`src/rtl/ws2812_input_pkg.sv`:
```
// Shared timing constants and state encoding for the WS2812 receiver.
// Defaults assume a 12 MHz clock, matching the ws2812_output transmitter.
package ws2812_input_pkg;

    localparam int DEF_THRESHOLD_CYCLES = 7;    // 0.6 us
    localparam int DEF_MAX_HIGH_CYCLES  = 14;
    localparam int DEF_RESET_CYCLES     = 600;  // 50 us latch gap
    localparam int DEF_OWN_BYTES        = 3;

    typedef enum logic [1:0] {
        WAIT_GAP,
        ARMED,
        HIGH,
        LOW
    } rx_state_t;

endpackage

```
`src/rtl/ws2812_input_sync.sv`:
```
// Two-flop synchronizer for the asynchronous WS2812 line plus rise/fall detection
// on the synchronized value.
module ws2812_input_sync (
    input  logic CLK,
    input  logic RST_N,
    input  logic DIN,
    output logic din_s,
    output logic rise,
    output logic fall
);

    logic meta_reg;
    logic sync_reg;
    logic prev_reg;

    always_ff @(posedge CLK or negedge RST_N) begin
        if (!RST_N) begin
            meta_reg <= 1'b0;
            sync_reg <= 1'b0;
            prev_reg <= 1'b0;
        end else begin
            meta_reg <= DIN;
            sync_reg <= meta_reg;
            prev_reg <= sync_reg;
        end
    end

    assign din_s = sync_reg;
    assign rise  = sync_reg & ~prev_reg;
    assign fall  = ~sync_reg & prev_reg;

endmodule

```
`src/rtl/ws2812_input.sv`:
```
// WS2812 one-wire receiver: classifies high-pulse widths into bits, assembles MSB-first bytes
// and detects the latch gap. Define WS2812_INPUT_FORWARD_EN to forward bytes past OWN_BYTES on DOUT_FWD.
module ws2812_input
    import ws2812_input_pkg::*;
#(
    parameter int THRESHOLD_CYCLES = DEF_THRESHOLD_CYCLES,
    parameter int MAX_HIGH_CYCLES  = DEF_MAX_HIGH_CYCLES,
    parameter int RESET_CYCLES     = DEF_RESET_CYCLES
) (
    input  logic       CLK,
    input  logic       RST_N,
    input  logic       DIN,
    output logic [7:0] DATA,
    output logic       DATA_VALID,
    output logic       FRAME_END,
    output logic       ERROR,
    output logic [7:0] BYTE_COUNT,
    output logic       DOUT_FWD
);

    localparam int               CNT_W      = $clog2(RESET_CYCLES + 1);
    localparam logic [CNT_W-1:0] CNT_THRESH = CNT_W'(THRESHOLD_CYCLES);
    localparam logic [CNT_W-1:0] CNT_MAXHI  = CNT_W'(MAX_HIGH_CYCLES);
    localparam logic [CNT_W-1:0] CNT_RESET  = CNT_W'(RESET_CYCLES);

    logic             din_s;
    logic             rise;
    logic             fall;
    rx_state_t        state_reg;
    rx_state_t        state_next;
    logic [CNT_W-1:0] cnt_reg;
    logic [2:0]       bit_cnt_reg;
    logic [7:0]       shift_reg;
    logic [7:0]       data_reg;
    logic [7:0]       byte_count_reg;
    logic             data_valid_reg;
    logic             frame_end_reg;
    logic             error_reg;
    logic             clr_frame;
    logic             shift_en;
    logic             drop_bits;
    logic             err_next;
    logic             fend_next;
    logic             bit_val;

    ws2812_input_sync u_sync (
        .CLK   (CLK),
        .RST_N (RST_N),
        .DIN   (DIN),
        .din_s (din_s),
        .rise  (rise),
        .fall  (fall)
    );

    // cnt equals the width of the current level in cycles when the next edge arrives
    always_ff @(posedge CLK or negedge RST_N) begin
        if (!RST_N)
            cnt_reg <= '0;
        else if (state_reg == WAIT_GAP && din_s)
            cnt_reg <= '0;
        else if (rise || fall)
            cnt_reg <= CNT_W'(1);
        else if (cnt_reg != CNT_RESET)
            cnt_reg <= cnt_reg + CNT_W'(1);
    end

    assign bit_val = (cnt_reg >= CNT_THRESH);

    always_ff @(posedge CLK or negedge RST_N) begin
        if (!RST_N)
            state_reg <= WAIT_GAP;
        else
            state_reg <= state_next;
    end

    // A gap completing in the same cycle as a new rise starts the next frame directly
    always_comb begin
        state_next = state_reg;
        clr_frame  = 1'b0;
        shift_en   = 1'b0;
        drop_bits  = 1'b0;
        err_next   = 1'b0;
        fend_next  = 1'b0;
        case (state_reg)
            WAIT_GAP: begin
                if (cnt_reg == CNT_RESET) begin
                    state_next = rise ? HIGH : ARMED;
                    clr_frame  = rise;
                end
            end
            ARMED: begin
                if (rise) begin
                    state_next = HIGH;
                    clr_frame  = 1'b1;
                end
            end
            HIGH: begin
                if (cnt_reg >= CNT_MAXHI) begin
                    state_next = WAIT_GAP;
                    err_next   = 1'b1;
                    drop_bits  = 1'b1;
                end else if (fall) begin
                    state_next = LOW;
                    shift_en   = 1'b1;
                end
            end
            LOW: begin
                if (cnt_reg == CNT_RESET) begin
                    state_next = rise ? HIGH : ARMED;
                    fend_next  = 1'b1;
                    err_next   = (bit_cnt_reg != 3'd0);
                    drop_bits  = 1'b1;
                    clr_frame  = rise;
                end else if (rise) begin
                    state_next = HIGH;
                end
            end
            default: state_next = WAIT_GAP;
        endcase
    end

    always_ff @(posedge CLK or negedge RST_N) begin
        if (!RST_N) begin
            shift_reg      <= '0;
            bit_cnt_reg    <= '0;
            data_reg       <= '0;
            byte_count_reg <= '0;
            data_valid_reg <= 1'b0;
            frame_end_reg  <= 1'b0;
            error_reg      <= 1'b0;
        end else begin
            data_valid_reg <= 1'b0;
            frame_end_reg  <= fend_next;
            error_reg      <= err_next;
            if (clr_frame) begin
                byte_count_reg <= '0;
                bit_cnt_reg    <= '0;
            end else if (drop_bits) begin
                bit_cnt_reg <= '0;
            end else if (shift_en) begin
                shift_reg   <= {shift_reg[6:0], bit_val};
                bit_cnt_reg <= bit_cnt_reg + 3'd1;
                if (bit_cnt_reg == 3'd7) begin
                    data_reg       <= {shift_reg[6:0], bit_val};
                    data_valid_reg <= 1'b1;
                    if (byte_count_reg != 8'hFF)
                        byte_count_reg <= byte_count_reg + 8'd1;
                end
            end
        end
    end

    assign DATA       = data_reg;
    assign DATA_VALID = data_valid_reg;
    assign FRAME_END  = frame_end_reg;
    assign ERROR      = error_reg;
    assign BYTE_COUNT = byte_count_reg;

`ifdef WS2812_INPUT_FORWARD_EN
    logic gate_reg;
    logic gate_open;
    logic gate_latch;

    // Decision is taken at a rise and applied combinationally so the first pulse is not clipped
    assign gate_latch = rise && (state_reg == ARMED || state_reg == LOW);
    assign gate_open  = (state_reg == ARMED) ? (DEF_OWN_BYTES == 0)
                      : (byte_count_reg >= 8'(DEF_OWN_BYTES) && bit_cnt_reg == 3'd0);

    always_ff @(posedge CLK or negedge RST_N) begin
        if (!RST_N)
            gate_reg <= 1'b0;
        else if (fend_next || err_next)
            gate_reg <= 1'b0;
        else if (gate_latch && gate_open)
            gate_reg <= 1'b1;
    end

    assign DOUT_FWD = din_s & ~fend_next & ~err_next & (gate_reg | (gate_latch & gate_open));
`else
    assign DOUT_FWD = 1'b0;
`endif

endmodule

```
`config.mk`:
```
export PLATFORM = asap7
export DESIGN_NAME = ws2812_input
export DESIGN_NICKNAME = d
export VERILOG_FILES = /design/src/rtl/ws2812_input_pkg.sv /design/src/rtl/ws2812_input_sync.sv /design/src/rtl/ws2812_input.sv
export SDC_FILE = /design/constraint.sdc
export NUM_CORES = 1
export LEC_CHECK = 0
export ABC_AREA = 1
export BUFFER_PORTS_ARGS = -buffer_cell BUFx3_ASAP7_75t_R
export CAP_MARGIN = 20
export CORE_UTILIZATION = 35
export CORNER = WC
export DETAILED_ROUTE_END_ITERATION = 10
export PLACE_DENSITY = 0.62
export SLEW_MARGIN = 20
export SYNTH_ARGS = -nofsm -noshare
export SYNTH_HDL_FRONTEND = slang
export SYNTH_HIERARCHICAL = 1
export SYNTH_MINIMUM_KEEP_SIZE = 0
export SYNTH_SLANG_ARGS = --single-unit
```
`constraint.sdc`:
```
# times in ps, capacitances in fF
create_clock -name CLK -period 385 [get_ports CLK]
set_input_delay 57.75 -clock CLK [delete_from_list [all_inputs] [get_ports CLK]]
set_output_delay 57.75 -clock CLK [all_outputs]
set_load 0.5 [all_outputs]
```
==> summary.txt <==
grt total ovfl: 0
fin crit share: 1.06
CTS buffer count: 5
CTS root buffer: BUFx2
Final Hold Viols: 0
fin worst setup slack: -22.1 ps
Post-Place Cells: 433
YS warnings: 33
Gate Count Post-Synth: 258
Max Buffers Root-to-Sink: 2
Req. time, crit path: 445 ps
asr flop ratio synth: 1.00
#FFs+latches synth: 44
TritonRoute pass-1 iters: 2
CP arrival: 467 ps
Iteration-0 DRC Markers: 43
number of remaining DRC errors: 0
DPL Wire Length: 432 um
routed wire length: 580 um
area delta synth->final: 33.5%
drt wl/cell: 1.28 um
Die Y: 12.0 um
Mapped Avg Cell Area: 0.137 sq um
worst-path fanout max: 6
Final Non-Filler Cells: 454
n_diodes: 0
Max H-tree Level: 2
Worst-Skew Late Latency: 87 ps
Max VDD drop: 1.27 mV
RSZ-0062 raised after global routing: true
first-pass GRT wire length: 1000 um
nets@finish: 384
Final Max Slew Viols: 0
CP startpoint: cnt_reg[3]
Placeable Area: 97.1 sq um
Netlist cell types: 31
Setup violations, final: 23
Port Buffers: 21
Setup CP Type: flop to flop
CTS tree: built
status: complete, but fails checks
HP Class: primary input to flop
Total Routing Usage GR: 0.0515
vias in the first global route: 2,278
Slew HR: 0.367
number of max-cap violations: 0
prevailing post-synth register cell: DFFASRHQNx1
GPL Wtd Cong: 0.529
Leak: 589 nW
post-synthesis sequential area ratio: 0.473
critical path capture point type: flop
Min Hold Slack: 12.4 ps
Slew @ Worst Pin: 203 ps
violated checks: negative setup slack
Setup crit start kind: flop
R2R Path Start: cnt_reg[3]
die area: 145 sq um
via count of the routed design: 2,355
Sink Count: 44
Hold Startpoint: DIN
Ports: 23
num rows: 36
min Tclk post-route: 407 ps
routed vias/inst: 5.19
largest net degree at the start of global routing: 45
Max Fclk: 2.46 GHz
initial core utilization: 0.363
share of layout cells above drive strength 1: 0.361
Largest register FFs: 10
Final ANT Viol Nets: 0
clock-pin transition on the worst setup and hold timing paths: 67 ps
Synth Cell Area: 35.3 sq um
Clock Skew: 9.80 ps
Pwr per Cell Area: 2640 mW/mm^2
Die Width: 12.0 um
[layout make-up]
class | instances | area [sq um]
clock inverter | 3 | 0.277
clock buffer | 5 | 0.365
multi-input combinational | 155 | 16.7
tie | 45 | 1.97
inverter | 53 | 2.55
timing repair buffer | 77 | 6.42
fill | 544 | 50.0
tap | 72 | 2.10
sequential | 44 | 16.7
[Yosys cell counts (2+ instances only)]
cell	n	area, sq um
XNOR2x2	2	0.321
AND2x4	2	0.292
AND3x1	15	1.31
OR3x1	3	0.262
OAI21x1	3	0.350
DFFASRHQNx1	44	16.7
BUFx2	2	0.146
OA21x2	2	0.204
XOR2x2	6	0.962
AND2x2	6	0.525
NOR3x1	2	0.321
NOR2x1	40	3.50
INVx1	45	1.97
TIEHIx1	2	0.0875
NAND3x1	3	0.481
AO21x1	20	1.75
OR2x2	2	0.175
NAND2x2	2	0.292
INVx3	3	0.219
AOI21x1	5	0.583
INVx2	4	0.233
NAND3x2	2	0.583
NAND2x1	35	3.06
[power by group]
group          internal, mW  leakage, nW  switching (mW)
Clock                0.0143         9.31          0.0376
Sequential           0.0598         81.6        0.000610
Combinational       0.00342          498         0.00813
[routing by layer]
metal / wire (um) / GRT usage
M2: 244 / 0.118
M3: 296 / 0.107
M4: 28 / 0.0136
M5: 11 / 0.0112
M6: 0 / 0
M7: 0 / 0
[critical path, cell delays in order (launching register included)]
cell	delay [ps]
DFFASRHQNx1	130
OR3x1	69
NAND3x2	48
NOR3x2	31
AOI21x1	25
BUFx6f	41
NAND2x1	19
NAND2x1	18
[worst paths after layout]
check	endpoint	slack, ps	cells past startpoint
min	u_sync/meta_reg	12	3
max	BYTE_COUNT[5]	-22	7
min reg2reg	u_sync/din_s	65	1
max in group asynchronous	cnt_reg[3]	311	2
max reg2reg	BYTE_COUNT[5]	-22	7
min in group asynchronous	BYTE_COUNT[6]	16	2
[metrics by stage]
step           instance area (sq um)  total power [mW]   util  setup TNS [ps]  setup slack (ps)
6_report                        47.1             0.125  0.485            -216             -22.1
5_1_grt                         47.1             0.130  0.485            -689             -39.1
4_1_cts                         46.6             0.126  0.479            -228             -23.2
3_5_place_dp                    44.4            0.0738  0.457            -134             -17.9
3_3_place_gp                    44.4            0.0737  0.457           -88.1             -12.1
2_1_floorplan                   37.4            0.0698      -            -435             -40.2
[timing repair]
action,CTS,global route
setup buffers,6,3
cloned,1,0
pin swaps,13,8
gates resized for setup,16,7
endpoints found under the hold margin,26,0
setup endpoints to repair,30,36
hold buffers,3,0
[kinds of logic (layout without fill, tap and decap cells)]
family / Yosys count / after routing / share of synthesized area
compound gates: 31 / 31 / 0.0851
xor+xnor: 8 / 8 / 0.0364
buf+inv: 56 / 138 / 0.0777
flops: 44 / 44 / 0.473
other cells: 3 / 45 / 0.00372
simple gates: 116 / 116 / 0.324
[cells in the final DEF (no fill, tap or decap), drive strengths merged]
cell type / count
INV: 56
OA211: 1
XOR2: 6
DFFASRHQN: 44
OR2: 2
OAI21: 3
OA21: 2
XNOR2: 2
NOR3: 3
NAND2: 37
NAND3: 5
TIELO: 1
BUF: 82
AND3: 15
AND4: 1
TIEHI: 44
OR3: 3
AND2: 8
OR4: 1
NOR2: 41
AO21: 20
AOI21: 5
No activity file was read; power rests on OpenSTA's default activity.
